The PDK used here is ASAP7 with modified .lib files: the timing, capacitance and power values were changed, while the .lef, .gds and wire RC files are unchanged. All results below are for the modified .lib, and differ from what the original PDK gives.

==> src/rtl/xcorr_pkg.sv <==
// Shared types and helpers for the cross-correlation engine.
// Holds the FSM state enum, pipeline depth and lag overlap bounds.
package xcorr_pkg;

    typedef enum logic [1:0] {
        IDLE,
        RUN,
        DRAIN,
        DONE
    } state_t;

    // Cycles from address issue to accumulator update.
    localparam int PIPE_DEPTH = 3;

    // Smallest k with both a[n-k] and b[len-1-k] inside the signals.
    function automatic int overlap_first(int n, int len);
        return (n > len - 1) ? n - len + 1 : 0;
    endfunction

    // Largest such k.
    function automatic int overlap_last(int n, int len);
        return (n < len - 1) ? n : len - 1;
    endfunction

endpackage

==> src/rtl/xcorr_mac.sv <==
// Registered multiply followed by a load/add accumulator.
// Ports: a/b samples with valid/first/last tags in; out_valid pulses with acc on a lag's last term.
module xcorr_mac #(
    parameter int DATA_W = 10,
    parameter int ACC_W  = 31,
    parameter int SIGNED = 0
) (
    input  logic              clk,
    input  logic              reset_n,
    input  logic [DATA_W-1:0] a,
    input  logic [DATA_W-1:0] b,
    input  logic              in_valid,
    input  logic              in_first,
    input  logic              in_last,
    output logic              out_valid,
    output logic [ACC_W-1:0]  acc
);

    localparam int PW = 2 * DATA_W;

    logic          sa;
    logic          sb;
    logic [PW-1:0] ax;
    logic [PW-1:0] bx;
    logic [PW-1:0] prod;
    logic          p_valid;
    logic          p_first;
    logic          p_last;
    logic [ACC_W-1:0] pext;

    // Extending both operands to full product width makes one unsigned
    // multiply correct for either signedness.
    always_comb begin
        sa   = (SIGNED != 0) && a[DATA_W-1];
        sb   = (SIGNED != 0) && b[DATA_W-1];
        ax   = {{DATA_W{sa}}, a};
        bx   = {{DATA_W{sb}}, b};
        pext = {{(ACC_W-PW){(SIGNED != 0) && prod[PW-1]}}, prod};
    end

    always_ff @(posedge clk) begin
        if (!reset_n) begin
            prod      <= '0;
            p_valid   <= 1'b0;
            p_first   <= 1'b0;
            p_last    <= 1'b0;
            out_valid <= 1'b0;
            acc       <= '0;
        end else begin
            prod      <= ax * bx;
            p_valid   <= in_valid;
            p_first   <= in_first;
            p_last    <= in_last;
            out_valid <= p_valid && p_last;
            if (p_valid) begin
                acc <= p_first ? pext : acc + pext;
            end
        end
    end

endmodule

==> src/rtl/xcorr_engine.sv <==
// Cross-correlation engine streaming r[n] over a lag window from two sample RAMs.
// Ports: start/lag_lo/lag_hi in, RAM a/b addr out and data in, res_* stream, busy/done/err, max_val/max_idx.
module xcorr_engine import xcorr_pkg::*; #(
    parameter int DATA_W = 10,
    parameter int LEN    = 2000,
    parameter int SIGNED = 0,
    parameter int ADDR_W = $clog2(LEN),
    parameter int IDX_W  = $clog2(2*LEN-1),
    parameter int ACC_W  = 2*DATA_W+$clog2(LEN)
) (
    input  logic              clk,
    input  logic              reset_n,
    input  logic              start,
    input  logic [IDX_W-1:0]  lag_lo,
    input  logic [IDX_W-1:0]  lag_hi,
    output logic [ADDR_W-1:0] a_addr,
    output logic [ADDR_W-1:0] b_addr,
    input  logic [DATA_W-1:0] a_data,
    input  logic [DATA_W-1:0] b_data,
    output logic              res_valid,
    output logic [IDX_W-1:0]  res_idx,
    output logic [ACC_W-1:0]  res_data,
    output logic              busy,
    output logic              done,
    output logic              err,
    output logic [ACC_W-1:0]  max_val,
    output logic [IDX_W-1:0]  max_idx
);

    localparam int MAXLAG = 2 * LEN - 2;

    state_t           state;
    logic [IDX_W-1:0] n;
    logic [IDX_W-1:0] hi;
    logic [IDX_W-1:0] res_cnt;
    logic [ADDR_W-1:0] k;
    logic [1:0]       dcnt;
    logic             first_res;
    logic             s1_valid;
    logic             s1_first;
    logic             s1_last;

    logic [IDX_W-1:0]  hi_c;
    logic [IDX_W-1:0]  nn;
    logic [ADDR_W-1:0] nk;
    logic [ADDR_W-1:0] k0;
    logic              win_bad;
    logic              is_first;
    logic              is_last;
    logic              end_run;
    logic              gt;
    logic              take;
    logic              mac_valid;
    logic [ACC_W-1:0]  mac_acc;

    always_comb begin
        hi_c     = (int'(lag_hi) > MAXLAG) ? IDX_W'(MAXLAG) : lag_hi;
        win_bad  = lag_lo > hi_c;
        k0       = ADDR_W'(overlap_first(int'(lag_lo), LEN));
        is_first = int'(k) == overlap_first(int'(n), LEN);
        is_last  = int'(k) == overlap_last(int'(n), LEN);
        end_run  = is_last && (n == hi);
        // Next term: step k, or roll to the first term of the next lag.
        nn = n;
        nk = k + ADDR_W'(1);
        if (is_last) begin
            nn = n + IDX_W'(1);
            nk = ADDR_W'(overlap_first(int'(n) + 1, LEN));
        end
        if (SIGNED != 0) begin
            gt = $signed(mac_acc) > $signed(max_val);
        end else begin
            gt = mac_acc > max_val;
        end
        take = mac_valid && (first_res || gt);
    end

    always_ff @(posedge clk) begin
        if (!reset_n) begin
            state     <= IDLE;
            n         <= '0;
            k         <= '0;
            hi        <= '0;
            a_addr    <= '0;
            b_addr    <= '0;
            dcnt      <= '0;
            err       <= 1'b0;
            first_res <= 1'b0;
            res_cnt   <= '0;
            max_val   <= '0;
            max_idx   <= '0;
            s1_valid  <= 1'b0;
            s1_first  <= 1'b0;
            s1_last   <= 1'b0;
        end else begin
            // Tags follow the address by one cycle to line up with RAM data.
            s1_valid <= (state == RUN);
            s1_first <= is_first;
            s1_last  <= is_last;
            if (mac_valid) begin
                res_cnt <= res_cnt + IDX_W'(1);
            end
            if (take) begin
                max_val   <= mac_acc;
                max_idx   <= res_cnt;
                first_res <= 1'b0;
            end
            unique case (state)
                IDLE, DONE: begin
                    if (start) begin
                        max_val   <= '0;
                        max_idx   <= '0;
                        first_res <= 1'b1;
                        res_cnt   <= lag_lo;
                        hi        <= hi_c;
                        err       <= win_bad;
                        if (win_bad) begin
                            state <= DONE;
                        end else begin
                            state  <= RUN;
                            n      <= lag_lo;
                            k      <= k0;
                            a_addr <= ADDR_W'(int'(lag_lo) - int'(k0));
                            b_addr <= ADDR_W'(LEN - 1 - int'(k0));
                        end
                    end
                end
                RUN: begin
                    if (end_run) begin
                        state <= DRAIN;
                        dcnt  <= '0;
                    end else begin
                        n      <= nn;
                        k      <= nk;
                        a_addr <= ADDR_W'(int'(nn) - int'(nk));
                        b_addr <= ADDR_W'(LEN - 1 - int'(nk));
                    end
                end
                DRAIN: begin
                    if (dcnt == 2'(PIPE_DEPTH - 1)) begin
                        state <= DONE;
                    end else begin
                        dcnt <= dcnt + 2'd1;
                    end
                end
                default: begin
                end
            endcase
        end
    end

    assign busy      = (state == RUN) || (state == DRAIN);
    assign done      = (state == DONE);
    assign res_valid = mac_valid;
    assign res_data  = mac_acc;
    assign res_idx   = res_cnt;

    xcorr_mac #(
        .DATA_W (DATA_W),
        .ACC_W  (ACC_W),
        .SIGNED (SIGNED)
    ) u_mac (
        .clk       (clk),
        .reset_n   (reset_n),
        .a         (a_data),
        .b         (b_data),
        .in_valid  (s1_valid),
        .in_first  (s1_first),
        .in_last   (s1_last),
        .out_valid (mac_valid),
        .acc       (mac_acc)
    );

endmodule
==> config.mk <==
export PLATFORM = asap7
export DESIGN_NAME = xcorr_engine
export DESIGN_NICKNAME = d
export VERILOG_FILES = /design/src/rtl/xcorr_pkg.sv /design/src/rtl/xcorr_mac.sv /design/src/rtl/xcorr_engine.sv
export SDC_FILE = /design/constraint.sdc
export NUM_CORES = 1
export LEC_CHECK = 0
export CELL_PAD_IN_SITES_DETAIL_PLACEMENT = 0
export CELL_PAD_IN_SITES_GLOBAL_PLACEMENT = 1
export CORE_ASPECT_RATIO = 2
export CORE_MARGIN = 1.5
export CORE_UTILIZATION = 27
export CORNER = TC
export DETAILED_ROUTE_END_ITERATION = 8
export DONT_BUFFER_PORTS = 1
export PLACE_DENSITY = 0.53
export SETUP_SLACK_MARGIN = 15.0
export SYNTH_ARGS = -nofsm -noshare
export SYNTH_HDL_FRONTEND = slang
export SYNTH_HIERARCHICAL = 1
export SYNTH_MINIMUM_KEEP_SIZE = 0
export SYNTH_SLANG_ARGS = --single-unit
export TC_NLDM_LIB_FILES = /design/modified/asap7sc7p5t_AO_RVT_TT_nldm_211120.lib /design/modified/asap7sc7p5t_INVBUF_RVT_TT_nldm_220122.lib /design/modified/asap7sc7p5t_OA_RVT_TT_nldm_211120.lib /design/modified/asap7sc7p5t_SIMPLE_RVT_TT_nldm_211120.lib /design/modified/asap7sc7p5t_SEQ_RVT_TT_nldm_220123.lib
==> constraint.sdc <==
# times in ps, capacitances in fF
create_clock -name clk -period 1450 [get_ports clk]
set_input_delay 290 -clock clk [delete_from_list [all_inputs] [get_ports clk]]
set_output_delay 290 -clock clk [all_outputs]
set_load 2 [all_outputs]
==> asap7_excerpts/config.mk <==
# From asap7/config.mk (excerpt)
# The design's config.mk overrides what is set with ?=.
export DONT_USE_CELLS          = *x1p*_ASAP7* *xp*_ASAP7*
export DONT_USE_CELLS          += SDF* ICG*
export PLACE_DENSITY ?= 0.60
export MIN_ROUTING_LAYER       ?= M2
export MIN_CLK_ROUTING_LAYER   ?= M4
export MAX_ROUTING_LAYER       ?= M7
==> asap7_excerpts/tech.lef <==
# From asap7/lef/asap7_tech_1x_201209.lef (excerpt)
LAYER M2
  TYPE ROUTING ;
  DIRECTION HORIZONTAL ;
  WIDTH 0.018 ;
  PITCH 0.045 0.036 ;
END M2
LAYER M3
  TYPE ROUTING ;
  DIRECTION VERTICAL ;
  PITCH 0.036 ;
  WIDTH 0.018 ;
END M3
LAYER M4
  TYPE ROUTING ;
  DIRECTION HORIZONTAL ;
  PITCH 0.048 ;
  WIDTH 0.024 ;
END M4
LAYER M5
  TYPE ROUTING ;
  DIRECTION VERTICAL ;
  PITCH 0.048 ;
  WIDTH 0.024 ;
END M5
LAYER M6
  TYPE ROUTING ;
  DIRECTION HORIZONTAL ;
  PITCH 0.064 ;
  WIDTH 0.032 ;
END M6
LAYER M7
  TYPE ROUTING ;
  DIRECTION VERTICAL ;
  PITCH 0.064 ;
  WIDTH 0.032 ;
  TYPE ROUTING ;
  DIRECTION VERTICAL ;
END M7
# From asap7/lef/asap7sc7p5t_28_R_1x_220121a.lef (excerpt)
SITE asap7sc7p5t
  CLASS CORE ;
  SIZE 0.054 BY 0.270 ;
END asap7sc7p5t
==> asap7_excerpts/setRC.tcl <==
# From asap7/setRC.tcl (excerpt)
# kohm/um and fF/um, for estimates until the routed wires are extracted.
set_layer_rc -layer M2 -resistance 4.62311E-02 -capacitance 1.84542E-01
set_layer_rc -layer M3 -resistance 3.63251E-02 -capacitance 1.53955E-01
set_layer_rc -layer M4 -resistance 2.03083E-02 -capacitance 1.89434E-01
set_layer_rc -layer M5 -resistance 1.93005E-02 -capacitance 1.71593E-01
set_layer_rc -layer M6 -resistance 1.18619E-02 -capacitance 1.76146E-01
set_layer_rc -layer M7 -resistance 1.25311E-02 -capacitance 1.47030E-01
set_wire_rc -signal -resistance 3.23151E-02 -capacitance 1.73323E-01
set_wire_rc -clock -resistance 5.13971E-02 -capacitance 1.44549E-01
==> asap7_excerpts/modified/cells.lib <==
/* modified .lib (not the original values) */
/* An excerpt, not the whole library; the values are the modified ones that the flow read. Cells:
   for some kinds of gate, the type with the most total area after synthesis of run 1. Some cells of
   the worst setup path after synthesis of run 1 are included. Delay tables are given for some arcs
   of that path, cut to the rows and columns near its slews and loads. Of an arc's conditions, only
   those that set its delay on the path are kept. The other tables are samples, cut to their first
   index points. Units and nominal conditions, the same in each file, are given once. Other cells,
   attributes and tables are omitted. */
/* /design/modified/asap7sc7p5t_AO_RVT_TT_nldm_211120.lib (modified) */
library (asap7sc7p5t_AO_RVT_TT_nldm_211120) {
  delay_model : table_lookup;
  capacitive_load_unit (1,ff);
  leakage_power_unit : "1pW";
  time_unit : "1ps";
  voltage_unit : "1V";
  nom_voltage : 0.7;
  lu_table_template (delay_template_7x7_x1) {
    variable_1 : input_net_transition;
    variable_2 : total_output_net_capacitance;
  }
  cell (AO21x1_ASAP7_75t_R) {
    area : 0.08748;
    leakage_power () {
      value : 138.32;
    }
    pin (Y) {
      direction : output;
      function : "(A1 * A2) + (B)";
      timing () {
        related_pin : "A1";
        timing_sense : positive_unate;
        timing_type : combinational;
        cell_rise (delay_template_7x7_x1) {
          index_1 ("5, 10");
          index_2 ("0.72, 1.44");
          values ( \
            "23.055, 27.5802", \
            "24.587, 29.1099" \
          );
        }
      }
    }
    pin (A1) {
      direction : input;
      capacitance : 0.66167;
      rise_capacitance : 0.66167;
      fall_capacitance : 0.6515;
    }
    pin (A2) {
      direction : input;
      capacitance : 0.678324;
      rise_capacitance : 0.678324;
      fall_capacitance : 0.677836;
    }
    pin (B) {
      direction : input;
      capacitance : 0.679177;
      rise_capacitance : 0.671767;
      fall_capacitance : 0.679177;
    }
  }
}
/* /design/modified/asap7sc7p5t_INVBUF_RVT_TT_nldm_220122.lib (modified) */
library (asap7sc7p5t_INVBUF_RVT_TT_nldm_211120) {
  lu_table_template (delay_template_7x7_x1) {
    variable_1 : input_net_transition;
    variable_2 : total_output_net_capacitance;
  }
  cell (BUFx2_ASAP7_75t_R) {
    area : 0.0729;
    leakage_power () {
      value : 83.2199;
    }
    pin (Y) {
      direction : output;
      function : "A";
      timing () {
        related_pin : "A";
        timing_sense : positive_unate;
        timing_type : combinational;
        cell_fall (delay_template_7x7_x1) {
          index_1 ("5, 10");
          index_2 ("2.88, 5.76, 11.52");
          values ( \
            "16.7838, 20.8888, 28.4378", \
            "18.1153, 22.2207, 29.7701" \
          );
        }
      }
    }
    pin (A) {
      direction : input;
      capacitance : 0.528936;
      rise_capacitance : 0.528936;
      fall_capacitance : 0.528888;
    }
  }
  cell (INVx1_ASAP7_75t_R) {
    area : 0.04374;
    leakage_power () {
      value : 30.6953;
    }
    pin (Y) {
      direction : output;
      function : "!A";
      timing () {
        related_pin : "A";
        timing_sense : negative_unate;
        timing_type : combinational;
        cell_rise (delay_template_7x7_x1) {
          index_1 ("5, 10");
          index_2 ("0.72, 1.44");
          values ( \
            "5.94015, 8.46348", \
            "7.48145, 9.98967" \
          );
        }
      }
    }
    pin (A) {
      direction : input;
      capacitance : 0.508341;
      rise_capacitance : 0.508341;
      fall_capacitance : 0.508111;
    }
  }
}
/* /design/modified/asap7sc7p5t_OA_RVT_TT_nldm_211120.lib (modified) */
library (asap7sc7p5t_OA_RVT_TT_nldm_211120) {
  lu_table_template (delay_template_7x7_x1) {
    variable_1 : input_net_transition;
    variable_2 : total_output_net_capacitance;
  }
  cell (OA211x2_ASAP7_75t_R) {
    area : 0.11664;
    pin (Y) {
      direction : output;
      function : "(A1 * B * C) + (A2 * B * C)";
      timing () {
        related_pin : "A1";
        timing_sense : positive_unate;
        timing_type : combinational;
        cell_fall (delay_template_7x7_x1) {
          index_1 ("10, 20");
          index_2 ("1.44, 2.88");
          values ( \
            "24.3487, 27.2583", \
            "26.0823, 29.0073" \
          );
        }
      }
    }
    pin (A1) {
      direction : input;
      capacitance : 0.575949;
      rise_capacitance : 0.570085;
      fall_capacitance : 0.575949;
    }
    pin (A2) {
      direction : input;
      capacitance : 0.609951;
      rise_capacitance : 0.609648;
      fall_capacitance : 0.609951;
    }
    pin (B) {
      direction : input;
      capacitance : 0.464698;
      rise_capacitance : 0.464698;
      fall_capacitance : 0.457308;
    }
    pin (C) {
      direction : input;
      capacitance : 0.477256;
      rise_capacitance : 0.477256;
      fall_capacitance : 0.46711;
    }
  }
  cell (OA21x2_ASAP7_75t_R) {
    area : 0.10206;
    leakage_power () {
      value : 112.028;
    }
    pin (Y) {
      direction : output;
      function : "(A1 * B) + (A2 * B)";
    }
    pin (A1) {
      direction : input;
      capacitance : 0.654527;
      rise_capacitance : 0.645631;
      fall_capacitance : 0.654527;
    }
    pin (A2) {
      direction : input;
      capacitance : 0.690171;
      rise_capacitance : 0.68903;
      fall_capacitance : 0.690171;
    }
    pin (B) {
      direction : input;
      capacitance : 0.675732;
      rise_capacitance : 0.675732;
      fall_capacitance : 0.666831;
    }
  }
}
/* /design/modified/asap7sc7p5t_SIMPLE_RVT_TT_nldm_211120.lib (modified) */
library (asap7sc7p5t_SIMPLE_RVT_TT_nldm_211120) {
  lu_table_template (delay_template_7x7_x1) {
    variable_1 : input_net_transition;
    variable_2 : total_output_net_capacitance;
  }
  power_lut_template (power_template_7x7_x1) {
    variable_1 : input_transition_time;
    variable_2 : total_output_net_capacitance;
  }
  cell (AND2x2_ASAP7_75t_R) {
    area : 0.08748;
    leakage_power () {
      value : 154.28;
    }
    pin (Y) {
      direction : output;
      function : "(A * B)";
      timing () {
        related_pin : "B";
        timing_sense : positive_unate;
        timing_type : combinational;
        cell_rise (delay_template_7x7_x1) {
          index_1 ("5, 10");
          index_2 ("1.44, 2.88, 5.76");
          values ( \
            "20.9384, 24.8397, 31.636", \
            "22.7254, 26.6192, 33.3913" \
          );
        }
      }
      internal_power () {
        related_pin : "B";
        rise_power (power_template_7x7_x1) {
          index_1 ("5, 10");
          index_2 ("1.44, 2.88, 5.76");
          values ( \
            "0.211867, 0.221459, 0.231281", \
            "0.207775, 0.217262, 0.227308" \
          );
        }
      }
    }
    pin (A) {
      direction : input;
      capacitance : 0.555825;
      rise_capacitance : 0.555825;
      fall_capacitance : 0.540618;
    }
    pin (B) {
      direction : input;
      capacitance : 0.60527;
      rise_capacitance : 0.604929;
      fall_capacitance : 0.60527;
    }
  }
  cell (FAx1_ASAP7_75t_R) {
    area : 0.20412;
    leakage_power () {
      value : 133.679;
    }
    pin (CON) {
      direction : output;
      function : "(!A * !B) + (!A * !CI) + (!B * !CI)";
    }
    pin (SN) {
      direction : output;
      function : "(A * B * !CI) + (A * !B * CI) + (!A * B * CI) + (!A * !B * !CI)";
    }
    pin (A) {
      direction : input;
      capacitance : 1.55292;
      rise_capacitance : 1.5498;
      fall_capacitance : 1.55292;
    }
    pin (B) {
      direction : input;
      capacitance : 1.6972;
      rise_capacitance : 1.69648;
      fall_capacitance : 1.6972;
    }
    pin (CI) {
      direction : input;
      capacitance : 1.27029;
      rise_capacitance : 1.26845;
      fall_capacitance : 1.27029;
    }
  }
  cell (MAJx2_ASAP7_75t_R) {
    area : 0.13122;
    pin (Y) {
      direction : output;
      function : "(A * B) + (A * C) + (B * C)";
      timing () {
        related_pin : "C";
        timing_sense : positive_unate;
        timing_type : combinational;
        when : "(!A * B)";
        cell_fall (delay_template_7x7_x1) {
          index_1 ("5, 10, 20, 40");
          index_2 ("1.44, 2.88, 5.76, 11.52");
          values ( \
            "25.4764, 28.8148, 34.3181, 43.9041", \
            "27.0038, 30.3461, 35.8487, 45.4376", \
            "29.7097, 33.0529, 38.5549, 48.1452", \
            "34.6125, 37.9451, 43.464, 53.0474" \
          );
        }
      }
    }
    pin (A) {
      direction : input;
      capacitance : 0.507975;
      rise_capacitance : 0.507666;
      fall_capacitance : 0.507975;
    }
    pin (B) {
      direction : input;
      capacitance : 0.958553;
      rise_capacitance : 0.950955;
      fall_capacitance : 0.958553;
    }
    pin (C) {
      direction : input;
      capacitance : 0.815159;
      rise_capacitance : 0.815159;
      fall_capacitance : 0.814451;
    }
  }
  cell (NAND2x1_ASAP7_75t_R) {
    area : 0.08748;
    leakage_power () {
      value : 77.5502;
    }
    pin (Y) {
      direction : output;
      function : "(!A) + (!B)";
      timing () {
        related_pin : "A";
        timing_sense : negative_unate;
        timing_type : combinational;
        cell_rise (delay_template_7x7_x1) {
          index_1 ("20, 40, 80");
          index_2 ("1.44, 2.88");
          values ( \
            "24.7559, 32.4563", \
            "33.4228, 42.4317", \
            "45.9987, 58.0168" \
          );
        }
      }
    }
    pin (A) {
      direction : input;
      capacitance : 0.81195;
      rise_capacitance : 0.81195;
      fall_capacitance : 0.782256;
    }
    pin (B) {
      direction : input;
      capacitance : 0.812071;
      rise_capacitance : 0.810851;
      fall_capacitance : 0.812071;
    }
  }
  cell (NOR2x1_ASAP7_75t_R) {
    area : 0.08748;
    leakage_power () {
      value : 73.0359;
    }
    pin (Y) {
      direction : output;
      function : "(!A * !B)";
      timing () {
        related_pin : "A";
        timing_sense : negative_unate;
        timing_type : combinational;
        cell_rise (delay_template_7x7_x1) {
          index_1 ("5, 10, 20");
          index_2 ("0.72, 1.44, 2.88");
          values ( \
            "7.40693, 9.64603, 14.0571", \
            "8.60691, 10.8637, 15.2977", \
            "10.5121, 13.0233, 17.4811" \
          );
        }
      }
    }
    pin (A) {
      direction : input;
      capacitance : 1.12152;
      rise_capacitance : 1.07939;
      fall_capacitance : 1.12152;
    }
    pin (B) {
      direction : input;
      capacitance : 1.13924;
      rise_capacitance : 1.13924;
      fall_capacitance : 1.13648;
    }
  }
  cell (OR2x2_ASAP7_75t_R) {
    area : 0.08748;
    leakage_power () {
      value : 88.6097;
    }
    pin (Y) {
      direction : output;
      function : "(A) + (B)";
      timing () {
        related_pin : "A";
        timing_sense : positive_unate;
        timing_type : combinational;
        cell_rise (delay_template_7x7_x1) {
          index_1 ("5, 10");
          index_2 ("1.44, 2.88, 5.76");
          values ( \
            "14.3914, 17.0155, 21.7098", \
            "15.7636, 18.4002, 23.0966" \
          );
        }
      }
    }
    pin (A) {
      direction : input;
      capacitance : 0.415508;
      rise_capacitance : 0.406276;
      fall_capacitance : 0.415508;
    }
    pin (B) {
      direction : input;
      capacitance : 0.427026;
      rise_capacitance : 0.427026;
      fall_capacitance : 0.426038;
    }
  }
  cell (XNOR2x2_ASAP7_75t_R) {
    area : 0.16038;
    leakage_power () {
      value : 151.384;
    }
    pin (Y) {
      direction : output;
      function : "(A * B) + (!A * !B)";
      internal_power () {
        related_pin : "B";
        when : "!A";
        rise_power (power_template_7x7_x1) {
          index_1 ("5, 10");
          index_2 ("1.44, 2.88");
          values ( \
            "0.798196, 0.810972", \
            "0.791743, 0.803989" \
          );
        }
      }
    }
    pin (A) {
      direction : input;
      capacitance : 0.87539;
      rise_capacitance : 0.871554;
      fall_capacitance : 0.87539;
    }
    pin (B) {
      direction : input;
      capacitance : 0.846313;
      rise_capacitance : 0.846313;
      fall_capacitance : 0.752193;
    }
  }
  cell (XOR2x2_ASAP7_75t_R) {
    area : 0.16038;
    pin (Y) {
      direction : output;
      function : "(A * !B) + (!A * B)";
      timing () {
        related_pin : "B";
        timing_sense : negative_unate;
        timing_type : combinational;
        when : "A";
        cell_rise (delay_template_7x7_x1) {
          index_1 ("10, 20");
          index_2 ("1.44, 2.88, 5.76");
          values ( \
            "24.6779, 27.4072, 32.0799", \
            "27.1724, 29.9012, 34.5879" \
          );
        }
      }
    }
    pin (A) {
      direction : input;
      capacitance : 0.828753;
      rise_capacitance : 0.755232;
      fall_capacitance : 0.828753;
    }
    pin (B) {
      direction : input;
      capacitance : 0.874828;
      rise_capacitance : 0.874828;
      fall_capacitance : 0.867903;
    }
  }
}
/* /design/modified/asap7sc7p5t_SEQ_RVT_TT_nldm_220123.lib (modified) */
library (asap7sc7p5t_SEQ_RVT_TT_nldm_220123) {
  lu_table_template (delay_template_7x7) {
    variable_1 : input_net_transition;
    variable_2 : total_output_net_capacitance;
  }
  power_lut_template (passive_power_template_7x1) {
    variable_1 : input_transition_time;
  }
  cell (DFFHQNx1_ASAP7_75t_R) {
    area : 0.2916;
    leakage_power () {
      value : 147.032;
    }
    pin (QN) {
      direction : output;
      function : "IQN";
      timing () {
        related_pin : "CLK";
        timing_sense : non_unate;
        timing_type : rising_edge;
        cell_rise (delay_template_7x7) {
          index_1 ("5, 10");
          index_2 ("0.72, 1.44, 2.88");
          values ( \
            "62.8267, 69.3564, 79.9912", \
            "65.1391, 71.6762, 82.3133" \
          );
        }
      }
    }
    pin (CLK) {
      direction : input;
      capacitance : 0.389284;
      rise_capacitance : 0.389063;
      fall_capacitance : 0.389284;
      internal_power () {
        when : "(!D * !QN)";
        fall_power (passive_power_template_7x1) {
          index_1 ("5, 10");
          values ( \
            "0.952569, 0.946872" \
          );
        }
      }
    }
    pin (D) {
      direction : input;
      capacitance : 0.458234;
      rise_capacitance : 0.458234;
      fall_capacitance : 0.455679;
    }
    ff (IQN,IQNN) {
      clocked_on : "CLK";
      next_state : "!D";
    }
  }
}
Results with the modified .lib:
## After elaboration in Yosys (flattened, before gate mapping)

Cells that the tools add are included.

| storage, ports and cells | value |
|---|---|
| input port bits | 47 |
| word-level logic and storage cells | 115 |
| flip-flop bits (word level) | 176 |
| output and inout port bits | 112 |

| operators by class | value |
|---|---|
| mux-type cells | 44 |
| eq/ne operators | 13 |
| magnitude comparators | 7 |
| reductions and logical operators | 13 |
| add/subtract/negate cells | 16 |
| $mul | 1 |

Operators with widths:

| operator | count |
|---|---|
| 12-bit 2-to-1 mux | 12 |
| 11-bit 2-to-1 mux | 12 |
| 31-bit 2-to-1 mux | 4 |
| 11-bit one-hot mux with 2 select lines | 3 |
| 12-bit by 32-bit equality test with 1-bit output | 1 |
| 32-bit 2-to-1 mux | 1 |
| 31-bit by 20-bit adder with 31-bit output | 1 |
| 31-bit greater-than comparator | 1 |
| 12-bit by 1-bit adder with 12-bit output, second input constant | 2 |
| 12-bit by 11-bit greater-than comparator with 1-bit output, second input constant | 2 |
| 12-bit one-hot mux with 2 select lines | 1 |
| 11-bit by 2-bit adder with 11-bit output, second input constant | 2 |
| 11-bit subtractor | 2 |
| 11-bit subtractor, first input constant | 2 |
| 11-bit subtractor, second input constant | 2 |
| 10-bit by 10-bit multiplier with 20-bit output | 1 |
| 13-bit by 2-bit adder with 14-bit output, second input constant | 1 |
| 12-bit by 1-bit adder with 13-bit output, second input constant | 1 |
| 13-bit by 11-bit greater-than comparator with 1-bit output, second input constant | 1 |
| 12-bit by 11-bit subtractor with 13-bit output, second input constant | 1 |
| 11-bit by 12-bit equality test with 1-bit output | 1 |
| 12-bit equality test | 1 |
| 12-bit greater-than comparator | 1 |
| 12-bit greater-than comparator, second input constant | 1 |
| 18 further kinds | 37 |

## Logic depth before layout (Yosys ltp)

Gate-level depths: netlist of run 1.

| depth | value |
|---|---|
| word-level depth | 8 |
| gate-level depth with buffers | 20 |
| depth with buffers taken out | 19 |

## Cells and area by module

The synthesis of run 1 kept the hierarchy.

By module, submodules not included:

| module | times used | area each (µm²) | sequential area each (µm²) | cells each |
|---|---|---|---|---|
| xcorr_engine | 1 | 135.842 | 34.992 | 1143 |
| xcorr_mac | 1 | 102.920 | 16.038 | 896 |

## Worst setup path before layout of run 1

Ideal clock, no wire load.

| path | value |
|---|---|
| kind | input -> register |
| from | input b_data[2] |
| to | register u_mac.prod[18] |
| slack | 549.2 ps |
| cell stages on the path | 17 |
| required time | 1426.8 ps |
| data arrival time | 877.5 ps |
| setup time | 23.2 ps |
| buffers on the path | 1 |
| cell sequence | BUFx2 NAND2x1 FAx1 FAx1 XNOR2x2 XOR2x2 FAx1 MAJx2 MAJx2 MAJx2 MAJx2 MAJx2 OA222x2 OA211x2 MAJx2 XOR2x2 AND2x2 |

| between the ends | value |
|---|---|
| word-level cells in the longest chain between the ends | 1 |

Ends and longest elaborated chain:

| element | line | text |
|---|---|---|
| start: declaration | xcorr_engine.sv:19 | `input logic [DATA_W-1:0] b_data,` |
| 10-bit by 10-bit multiplier with 20-bit output | xcorr_mac.sv:50 | `prod <= ax * bx;` |
| end signal: assignment | xcorr_mac.sv:50 |  |
| end: declaration | xcorr_mac.sv:25 | `logic [PW-1:0] prod;` |

No other way between the ends.
A chain may end at the register's enable or synchronous reset.

## Worst setup path after layout of run 1

| path | value |
|---|---|
| from | register n[6] |
| to | register b_addr[2] |

| between the ends | value |
|---|---|
| word-level cells in the longest chain between the ends | 7 |
| elaborated cells between the ends (all ways) | 14 |
| classes of those cells | add/sub: 2; order compare: 2; eq/ne: 3; mux: 5; reduce/logical: 2 |

Ends and longest elaborated chain:

| element | line | text |
|---|---|---|
| start: declaration | xcorr_engine.sv:33 | `logic [IDX_W-1:0] n;` |
| start signal: assignment | xcorr_engine.sv:121 | `n <= lag_lo;` |
| start signal: assignment | xcorr_engine.sv:133 | `n <= nn;` |
| 12-bit by 1-bit adder with 13-bit output or 12-bit by 11-bit < comparator with 1-bit output (tied branches) | xcorr_engine.sv:68, xcorr_pkg.sv:22 |  |
| 13-bit by 11-bit greater-than comparator with 1-bit output or 12-bit 2-to-1 mux (tied branches) | xcorr_pkg.sv:17, xcorr_pkg.sv:22 |  |
| 11-bit 2-to-1 mux or 11-bit by 12-bit equality test with 1-bit output (tied branches) | xcorr_pkg.sv:17, xcorr_engine.sv:61 |  |
| 11-bit 2-to-1 mux | xcorr_engine.sv:66 | `if (is_last) begin` |
| 11-bit subtractor | xcorr_engine.sv:136 | `b_addr <= ADDR_W'(LEN - 1 - int'(nk));` |
| 11-bit 2-to-1 mux | xcorr_engine.sv:129 | `if (end_run) begin` |
| 11-bit one-hot mux with 2 select lines | xcorr_engine.sv:108 | `unique case (state)` |
| end signal: assignment | xcorr_engine.sv:124 | `b_addr <= ADDR_W'(LEN - 1 - int'(k0));` |
| end signal: assignment | xcorr_engine.sv:136 |  |
| end: declaration | xcorr_engine.sv:17 | `output logic [ADDR_W-1:0] b_addr,` |

Several ways; a longest one is shown, not always the timed one. The select of a mux whose other input is x is not followed.

## Cells and area after synthesis of run 1, for the excerpt's cell types

Instances and area:

| cell type | count | total area (µm²) |
|---|---|---|
| DFFHQNx1 | 175 | 51.030 |
| XNOR2x2 | 120 | 19.246 |
| AND2x2 | 204 | 17.846 |
| INVx1 | 282 | 12.335 |
| FAx1 | 60 | 12.247 |
| OA21x2 | 109 | 11.125 |
| OA211x2 | 95 | 11.081 |
| XOR2x2 | 60 | 9.623 |
| BUFx2 | 121 | 8.821 |
| NAND2x1 | 100 | 8.748 |
| AO21x1 | 99 | 8.661 |
| NOR2x1 | 89 | 7.786 |
| MAJx2 | 51 | 6.692 |
| OR2x2 | 64 | 5.599 |
| other types (32) | 410 | 47.924 |
| total | 2039 | 238.762 |

## Cell delays on the worst setup path before layout of run 1

Ideal clock, no wire load.

| start of the path | value |
|---|---|
| kind | input -> register |
| input arrival | 290.0 ps |

Arcs:

| cell type | pins | edge in and out | input transition (ps) | fanout | load (fF) | arc delay (ps) | output arrival (ps) |
|---|---|---|---|---|---|---|---|
| BUFx2 | A->Y | fall->fall | 0.0 | 10 | 7.30 | 21.6 | 311.6 |
| NAND2x1 | A->Y | fall->rise | 22.4 | 1 | 1.70 | 27.2 | 338.8 |
| FAx1 | B->SN | rise->rise | 31.7 | 1 | 1.70 | 55.4 | 394.1 |
| FAx1 | B->SN | rise->rise | 56.9 | 2 | 1.95 | 66.7 | 460.8 |
| XNOR2x2 | A->Y | rise->fall | 63.5 | 2 | 2.00 | 34.9 | 495.7 |
| XOR2x2 | B->Y | fall->rise | 10.4 | 1 | 1.70 | 25.3 | 520.9 |
| FAx1 | B->SN | rise->fall | 10.3 | 5 | 3.46 | 84.5 | 605.5 |
| MAJx2 | A->Y | fall->fall | 68.7 | 1 | 0.81 | 39.3 | 644.8 |
| MAJx2 | C->Y | fall->fall | 11.4 | 3 | 2.84 | 30.6 | 675.4 |
| MAJx2 | C->Y | fall->fall | 16.5 | 1 | 0.81 | 27.3 | 702.7 |
| MAJx2 | C->Y | fall->fall | 11.9 | 4 | 2.94 | 31.0 | 733.7 |
| MAJx2 | C->Y | fall->fall | 16.8 | 1 | 0.61 | 26.9 | 760.6 |
| OA222x2 | C2->Y | fall->fall | 9.5 | 3 | 2.11 | 25.8 | 786.4 |
| OA211x2 | A1->Y | fall->fall | 11.8 | 1 | 0.81 | 23.4 | 809.8 |
| MAJx2 | C->Y | fall->fall | 9.9 | 1 | 0.87 | 25.7 | 835.4 |
| XOR2x2 | B->Y | fall->rise | 10.6 | 1 | 0.60 | 23.2 | 858.7 |
| AND2x2 | B->Y | rise->rise | 6.6 | 1 | 0.46 | 18.9 | 877.5 |

| end of the path | value |
|---|---|
| data arrival time | 877.5 ps |
| required time | 1426.8 ps |
| slack | 549.2 ps |

Results with the modified .lib:
==> flow_summary_export.csv, run 1 <==
group,metric,value,unit
global_routing,grt.total_usage,7.05,%
placement,routabilityCongestion,0.556,
logic_synthesis,async_reset_ff_share,0,%
timing,max_freq,1100,MHz
timing,final.period_utilization,62.9,%
worst_setup_path,worstPathMaxFanout,45,
placement,port_buffers,0,
logic_synthesis,syn_area_per_cell,0.117,sq um
logic_synthesis,synth_top_area_share,21.4,%
detailed_routing,vias_per_cell,7.47,
worst_setup_path,critPathBufInv,3,
timing,worst_slew_pin_slew,221,ps
power_and_ir_drop,p_clk_share,18.3,%
logic_synthesis,yosysUniqueCellTypes,46,
timing,skew,8.46,ps
placement,dpl.hpwl,5040,um
floorplanning,die-height,45.1,um
power_and_ir_drop,p_leak,165,nW
worst_setup_path,critPathArrivalTime,965,ps
worst_setup_path,cp_cell_sequence,"OR5x1 > AO21x2 > AOI211x1 > OA22x2 > AND3x1 > AO21x1 > AO32x2 > BUFx3 > INVx1 > BUFx3 > OA211x2 > AO21x1 > AND2x2",
logic_synthesis,synth_ff_type,"DFFHQNx1",
floorplanning,start_util,27.2,%
logic_synthesis,yosysSeqAreaShare,21.4,%
timing,setup_tns,0,ps
min_path,hold_depth,2,
global_routing,grt-ovfl-total,0,
logic_synthesis,ys.warnings.count,33,
timing,finalSetupViolCount,0,
detailed_routing,drc,0,
timing,maxSlewHeadroom,30.9,%
floorplanning,row_count,155,
global_routing,grt_max_degree,115,
power_and_ir_drop,switching_share,28.7,%
worst_setup_path,worstSetupStartpointType,"flop",
clocking,post_cts_resize_count,0,
final_layout,diodes,0,
clocking,clock_sinks,175,
floorplanning,core_area,879,sq um
run_status,status,"finished, final reports clean",
logic_synthesis,synth-seq-cells,175,
worst_setup_path,r2r_cells,13,
global_routing,grt_first_pass_wirelength,9490,um
floorplanning,dieArea,1080,sq um
detailed_routing,routedWlPerCell,2.84,um
power_and_ir_drop,p_sw,0.000316,W
worst_setup_path,critPathKind,"reg2reg",
clocking,root_buffer,"BUFx8",
detailed_routing,first_pass_iters,4,
logic_synthesis,synth.most_common_cell,"INVx1",
detailed_routing,antenna_left,0,
global_routing,grt_pass1_vias,15900,
timing,rsz0062_at_grt,"no",
power_and_ir_drop,p_seq_share,29.3,%
detailed_routing,wirelength,6440,um
worst_setup_path,r2r_setup_slack,539,ps
logic_synthesis,netlist_instances,2039,
worst_setup_path,path_depth,13,
detailed_routing,drt_iter0_markers,295,
power_and_ir_drop,ir_worst_vdd,1.57,mV
final_layout,nNetsFinal,2049,
worst_setup_path,crit_family,"compound AO/OA/AOI/OAI gates",
power_and_ir_drop,power_density,4450,nW/um^2
logic_synthesis,syn-num-nets,2146,
detailed_routing,vias,16900,
timing,slew_violations,0,
worst_setup_path,crit_path_end_kind,"flop",
final_layout,fillers,3992,
worst_setup_path,critPathRequiredTime,1504,ps
final_layout,final_util,28.2,%
clocking,cts_buffers,17,
logic_synthesis,syn_area,239,sq um
clocking,post-cts-setup-buffers,0,
clocking,cts_tree,"done",
worst_setup_path,cpPeakStageDelay,144,ps
timing,layout_min_cycle_time,911,ps
floorplanning,ioPinCount,159,
final_layout,drive_above_1_share,40.3,%
logic_synthesis,synthTopCellsByCount,"INVx1, AND2x2, DFFHQNx1",
logic_synthesis,synth_top_area_cell,"DFFHQNx1",
job,cap_viol_max_count,0,
min_path,min_path_type,"reg2reg",
timing,final-hold-violation-count,0,
final_layout,area_growth,3.69,%
logic_synthesis,synth_area_leaders,"DFFHQNx1, XNOR2x2, AND2x2",
clocking,htreeDepth,4,
power_and_ir_drop,p_int,0.000784,W
worst_setup_path,crit_slowest_cell,"DFFHQNx1",
clocking,insertion_delay,67,ps
clocking,ctsHoldBuffers,0,
clocking,cts_buffer_depth,2,
clocking,path_clk_slew,11,ps
floorplanning,dieWidth,24.0,um
power_and_ir_drop,comb_power_share,52.4,%
==> cells by family (layout without fill, tap and decap cells) <==
logic type | after synthesis | count (layout) | synth area share (%)
XOR/XNOR | 185 | 185 | 12.5
flip-flops | 175 | 175 | 21.4
AND/OR/NAND/NOR | 675 | 675 | 25.7
AO/OA/AOI/OAI | 481 | 481 | 23.2
adder cells (fa/ha/maj) | 111 | 111 | 7.93
buffers and inverters | 412 | 328 | 9.31
==> state kept, by name (all words and copies together), names as in the netlist, 2 cells and up <==
register    flops
k              10
max_idx        12
u_mac/acc      31
hi             12
n              12
u_mac/prod     20
b_addr         11
max_val        31
a_addr         11
dcnt            2
res_idx        12
state           2
==> path summary, 6_finish.rpt <==
path,start,end
setup / recovery,n[6],b_addr[2]
hold / removal,s1_first,u_mac/p_first
setup reg to reg,n[6],b_addr[2]
hold reg to reg,s1_first,u_mac/p_first
==> power groups by stage <==
| stage | clock network, W | registers, W | logic, W |
|---|---|---|---|
| finish | 0.000201 | 0.000323 | 0.000577 |
| global route | 0.000210 | 0.000324 | 0.000600 |
| CTS | 0.000205 | 0.000323 | 0.000580 |
| detailed placement | 0 | 0.000329 | 0.000579 |
| global placement | 0 | 0.000329 | 0.000577 |
| floorplan | 0 | 0.000313 | 0.000562 |
==> per-stage QoR <==
stage | setup slack [ps] | std cells | area, sq um | total power (W) | hold WS (ps)
2_1_floorplan | 549 | 2039 | 239 | 0.000875 | 66.8
6_report | 539 | 2265 | 248 | 0.00110 | 68.3
3_5_place_dp | 519 | 2233 | 239 | 0.000908 | 71.3
3_3_place_gp | 523 | 2233 | 239 | 0.000906 | 71.1
4_1_cts | 536 | 2265 | 248 | 0.00111 | 68.0
5_1_grt | 507 | 2265 | 248 | 0.00113 | 71.4
==> layer usage <==
metal	global-route usage (%)	routed length, um	vias to the layer above
M1	-	-	6513
M6	0	0	0
M5	1.95	185	0
M7	0	0	-
M3	16.1	3540	708
M2	13.4	2200	9583
M4	2.48	511	108
==> worst reg2reg max path: stages (launching register included) <==
cell	delay (ps)
DFFHQNx1	144
OR5x1	75
AO21x2	77
AOI211x1	49
OA22x2	38
AND3x1	102
AO21x1	81
AO32x2	61
BUFx3	44
INVx1	84
BUFx3	51
OA211x2	39
AO21x1	32
AND2x2	23
==> area by class of cell <==
| type | instances | area, sq um | share of cell area [%] |
|---|---|---|---|
| inverter | 282 | 12.3 | 4.98 |
| timing repair buffer | 14 | 1.22 | 0.495 |
| multi-input combinational | 1452 | 166 | 66.9 |
| clock buffer | 20 | 6.07 | 2.45 |
| tap | 310 | 9.04 | 3.65 |
| clock inverter | 12 | 2.36 | 0.954 |
| sequential | 175 | 51.0 | 20.6 |
==> placed cells by master, fill, tap and decap left out, drive strengths merged, types with 25 or more instances in the layout <==
| cell | synthesis | final |
|---|---|---|
| INV | 282 | 289 |
| AND2 | 206 | 206 |
| DFFHQN | 175 | 175 |
| XNOR2 | 124 | 124 |
| OA21 | 109 | 109 |
| AO21 | 103 | 103 |
| NAND2 | 100 | 100 |
| OA211 | 95 | 95 |
| NOR2 | 89 | 89 |
| AND3 | 79 | 79 |
| OR2 | 64 | 64 |
| XOR2 | 61 | 61 |
| FA | 60 | 60 |
| MAJ | 51 | 51 |
| OR3 | 50 | 50 |
| BUF | 130 | 34 |
| OAI21 | 31 | 31 |
| AND4 | 27 | 27 |
| AOI21 | 25 | 25 |
| OR4 | 25 | 25 |
No activity file was read; power rests on OpenSTA's default activity.
==> inputs of run 2 (changes only) <==
- clock period: 1450 -> 950 ps (I/O delays scaled with it)
Results with the modified .lib:
==> flow_summary_export.csv, run 2 (same netlist as run 1, synthesis figures left out) <==
group,metric,value,unit
run_status,status,"finished, final reports clean",
final_layout,multi_input_area,166,sq um
floorplanning,dieWidth,24.0,um
worst_setup_path,worstSetupStartpointType,"input pin",
final_layout,largestRegisters,"max_val (31), u_mac/acc (31), u_mac/prod (20)",
clocking,cts_buffer_depth,2,
timing,max_freq,1310,MHz
final_layout,drive_above_1_share,40.4,%
floorplanning,dieArea,1080,sq um
clocking,path_clk_slew,10,ps
placement,dp_cells,2239,
timing,finalSetupViolCount,0,
detailed_routing,routedWlPerCell,2.85,um
final_layout,final_cell_mix,"INVx1, AND2x2, DFFHQNx1",
timing,maxSlewHeadroom,30.9,%
worst_setup_path,crit_path_end_kind,"flop",
detailed_routing,drc,0,
job,cap_viol_max_count,0,
timing,setup_tns,0,ps
worst_setup_path,critPathArrivalTime,802,ps
global_routing,grt_max_degree,115,
final_layout,final_util,28.3,%
min_path,hold_start,"s1_first",
global_routing,grt.total_usage,7.07,%
clocking,cts_buffers,17,
min_path,min_path_type,"reg2reg",
detailed_routing,vias_per_cell,7.47,
timing,worst_slew_pin_slew,221,ps
timing,final-hold-violation-count,0,
clocking,insertion_delay,67,ps
clocking,ctsHoldBuffers,0,
clocking,htreeDepth,4,
worst_setup_path,worstPathMaxFanout,13,
timing,slew_violations,0,
detailed_routing,wirelength,6470,um
timing,skew,8.33,ps
timing,final.period_utilization,80.2,%
clocking,cts_tree,"done",
final_layout,regArea,51.0,sq um
final_layout,fillers,4014,
floorplanning,start_util,27.2,%
final_layout,area_growth,4.07,%
floorplanning,core_area,879,sq um
worst_setup_path,critPathRequiredTime,991,ps
detailed_routing,vias,17000,
timing,layout_min_cycle_time,762,ps
global_routing,grt_first_pass_wirelength,9480,um
detailed_routing,antenna_left,0,
clocking,post_cts_resize_count,0,
clocking,root_buffer,"BUFx8",
floorplanning,die-height,45.1,um
worst_setup_path,timing.rr.start,"n[2]",
clocking,clock_sinks,175,
final_layout,nNetsFinal,2055,
final_layout,diodes,0,
clocking,post-cts-setup-buffers,0,
detailed_routing,first_pass_iters,4,
placement,routabilityCongestion,0.569,
worst_setup_path,critPathKind,"in2reg",
floorplanning,row_count,155,
placement,dpl.hpwl,5080,um
final_layout,final_cells,2271,
power_and_ir_drop,p_leak,165,nW
timing,holdWs,67.4,ps
global_routing,grt-ovfl-total,0,
worst_setup_path,cp-startpoint,"b_data[2]",
power_and_ir_drop,fin_total_pwr,0.00168,W
power_and_ir_drop,ir_worst_vdd,2.36,mV
global_routing,grt_pass1_vias,15800,
floorplanning,ioPinCount,159,
placement,port_buffers,0,
power_and_ir_drop,power_density,6770,nW/um^2
detailed_routing,drt_iter0_markers,337,
timing,rsz0062_at_grt,"no",
final_layout,final_common_cell,"INVx1",
## run 2: worst paths after layout
kind	slack [ps]	depth (start not counted)	end
setup / recovery	188	16	u_mac/prod[18]
hold / removal	67	2	u_mac/p_first
setup reg to reg	222	12	a_addr[5]
hold reg to reg	67	2	u_mac/p_first
## run 2: report_power, final
part           switching [W]  leakage [nW]  internal (W)
registers          0.0000379          24.9      0.000450
logic               0.000347           134      0.000540
clock network       0.000102          6.94      0.000206
## run 2: stage by stage
step,instance area (sq um),worst slack (ps)
after detailed placement,240,121
after global placement,240,119
after CTS,248,194
after global routing,248,171
final,248,188
after floorplan,239,149
## run 2: critical path, stage by stage
cell	delay (ps)
NAND2x1	20
FAx1	60
FAx1	68
XNOR2x2	36
XOR2x2	21
FAx1	117
MAJx2	47
MAJx2	32
MAJx2	28
MAJx2	32
MAJx2	28
OA222x2	27
OA211x2	24
MAJx2	26
XOR2x2	24
AND2x2	19
## run 2: layout make-up
cell class              count  share of cell area [%]
multi-input cells        1452                    66.6
flip-flops and latches    175                    20.5
inverters                 282                    4.96
well taps                 310                    3.64
clock buffers              19                    2.37
clock inverters            13                    1.15
repair buffers             20                   0.728
## run 2: metal layers
metal,global-route usage [%],up-vias,wire [um]
M7,0,-,0
M3,16.4,725,3590
M1,-,6526,-
M4,2.26,107,471
M5,1.99,2,178
M6,0,0,0
M2,13.3,9595,2230
==> inputs of run 3 (changes only) <==
- clock period: 950 -> 770 ps (I/O delays scaled with it)
Results with the modified .lib:
==> flow_summary_export.csv, run 3 (same netlist as run 1, synthesis figures left out) <==
group,metric,value,unit
run_status,status,"finished, final reports clean",
worst_setup_path,crit_path_end_kind,"flop",
worst_setup_path,crit_slowest_cell,"DFFHQNx1",
final_layout,design_area,249,sq um
power_and_ir_drop,power_density,8500,nW/um^2
worst_setup_path,critPathRequiredTime,827,ps
timing,finalSetupViolCount,0,
clocking,htreeDepth,4,
timing,final.period_utilization,92.4,%
timing,layout_min_cycle_time,711,ps
placement,routabilityCongestion,0.564,
timing,setup_tns,0,ps
job,cap_viol_max_count,0,
clocking,post_cts_resize_count,0,
floorplanning,ioPinCount,159,
timing,max_freq,1410,MHz
power_and_ir_drop,ir_worst_vdd,3.91,mV
clocking,clock_sinks,175,
clocking,cts_tree,"done",
detailed_routing,antenna_left,0,
detailed_routing,wirelength,6460,um
detailed_routing,top_layer_used,"M5",
detailed_routing,m2_length,2220,um
global_routing,grt_pass1_vias,15900,
final_layout,final_common_cell,"INVx1",
worst_setup_path,critPathArrivalTime,768,ps
global_routing,grt_first_pass_wirelength,9490,um
floorplanning,die-height,45.1,um
detailed_routing,wl_m4,455,um
detailed_routing,vias_per_cell,7.35,
floorplanning,row_count,155,
global_routing,grt-ovfl-total,0,
placement,place_area,241,sq um
detailed_routing,routedWlPerCell,2.83,um
final_layout,largestRegisters,"max_val (31), u_mac/acc (31), u_mac/prod (20)",
placement,dpl.hpwl,5160,um
detailed_routing,first_pass_iters,4,
final_layout,area_growth,4.12,%
timing,skew,9.64,ps
worst_setup_path,cp_cell_sequence,"BUFx3 > OR4x1 > AO21x2 > AO21x1 > AO32x2 > OR3x1 > AO221x1 > AO221x1 > AO21x2 > NAND2x1 > XNOR2x2 > AO221x1 > OA211x2",
worst_setup_path,reg2reg_to,"a_addr[5]",
clocking,root_buffer,"BUFx8",
worst_setup_path,critPathKind,"reg2reg",
floorplanning,start_util,27.2,%
min_path,hold_depth,2,
worst_setup_path,cpPeakStageDelay,90,ps
clocking,insertion_delay,68,ps
min_path,min_path_type,"reg2reg",
timing,final-hold-violation-count,0,
power_and_ir_drop,p_leak,167,nW
final_layout,diodes,0,
min_path,holdPathEnd,"u_mac/p_first",
floorplanning,dieArea,1080,sq um
timing,worst_slew_pin_slew,186,ps
final_layout,nNetsFinal,2066,
worst_setup_path,cp_common_cell,"AO221x1",
clocking,cts_buffer_depth,2,
clocking,path_clk_slew,10,ps
min_path,hold_start,"s1_first",
final_layout,final_cell_mix,"INVx1, AND2x2, DFFHQNx1",
clocking,cts_buffers,17,
detailed_routing,wl_m3,3640,um
worst_setup_path,r2r_cells,13,
timing,maxSlewHeadroom,41.9,%
worst_setup_path,worstPathMaxFanout,13,
timing,rsz0062_at_grt,"no",
global_routing,grt_max_degree,115,
worst_setup_path,worstSetupStartpointType,"flop",
detailed_routing,drc,0,
detailed_routing,vias,16800,
timing,slew_violations,0,
worst_setup_path,timing.rr.start,"n[2]",
floorplanning,core_area,879,sq um
clocking,post-cts-setup-buffers,0,
floorplanning,dieWidth,24.0,um
placement,port_buffers,0,
worst_setup_path,r2r_setup_slack,59,ps
detailed_routing,drt_iter0_markers,325,
clocking,ctsHoldBuffers,0,
final_layout,drive_above_1_share,40.8,%
global_routing,grt.total_usage,7.08,%
## run 3: cell count changes in the layout (fill, tap and decap cells not counted), sizes merged
cell     previous run  this run
CKINVDC             6         0
BUF                39        54
INV               289       290
## run 3: worst max-delay path by stage
stage	depth (start not counted)	from	endpoint
5_1_grt	13	n[2]	a_addr[10]
2_1_floorplan	17	a_data[5]	u_mac/prod[18]
3_5_place_dp	18	a_data[4]	u_mac/prod[18]
4_1_cts	13	n[2]	a_addr[5]
6_report	13	n[2]	a_addr[5]
3_3_place_gp	18	a_data[4]	u_mac/prod[18]
## run 3: stage by stage
step	power, W	std cells	hold WS [ps]	util, %	setup slack (ps)
after global placement	0.00172	2250	72.4	27.4	10.1
after floorplan	0.00165	2039	66.8	-	15.9
after detailed placement	0.00172	2250	72.4	27.4	2.37
final	0.00211	2281	67.7	28.3	58.7
after global routing	0.00218	2281	68.9	28.3	48.0
after CTS	0.00213	2281	66.8	28.3	64.9
## run 3: where the power goes
part           total, W  internal [W]  switching (W)
registers      0.000599      0.000556      0.0000429
logic           0.00111      0.000674       0.000437
clock network  0.000404      0.000291       0.000113
total           0.00211       0.00152       0.000592
## run 3: worst max-delay path: cells and delay by family (launching register included)
| kind | cells | cell delay (ps) |
|---|---|---|
| compound gates | 8 | 431 |
| buf+inv | 1 | 31 |
| simple gates | 3 | 116 |
| flops | 1 | 90 |
| xor+xnor | 1 | 29 |
## run 3: cell type report
class / count / area [sq um]
timing repair buffer: 31 / 2.77
sequential: 175 / 51.0
tap: 310 / 9.04
multi-input combinational: 1452 / 166
clock inverter: 8 / 0.685
inverter: 282 / 12.3
fill: 4021 / 630
clock buffer: 23 / 7.06
## run 3: routing by layer
metal  vias up  track usage [%]
M1        6546                -
M2        9506             13.3
M3         627             16.7
M4          77             2.38
M5           0             1.60
M6           0                0
M7           -                0
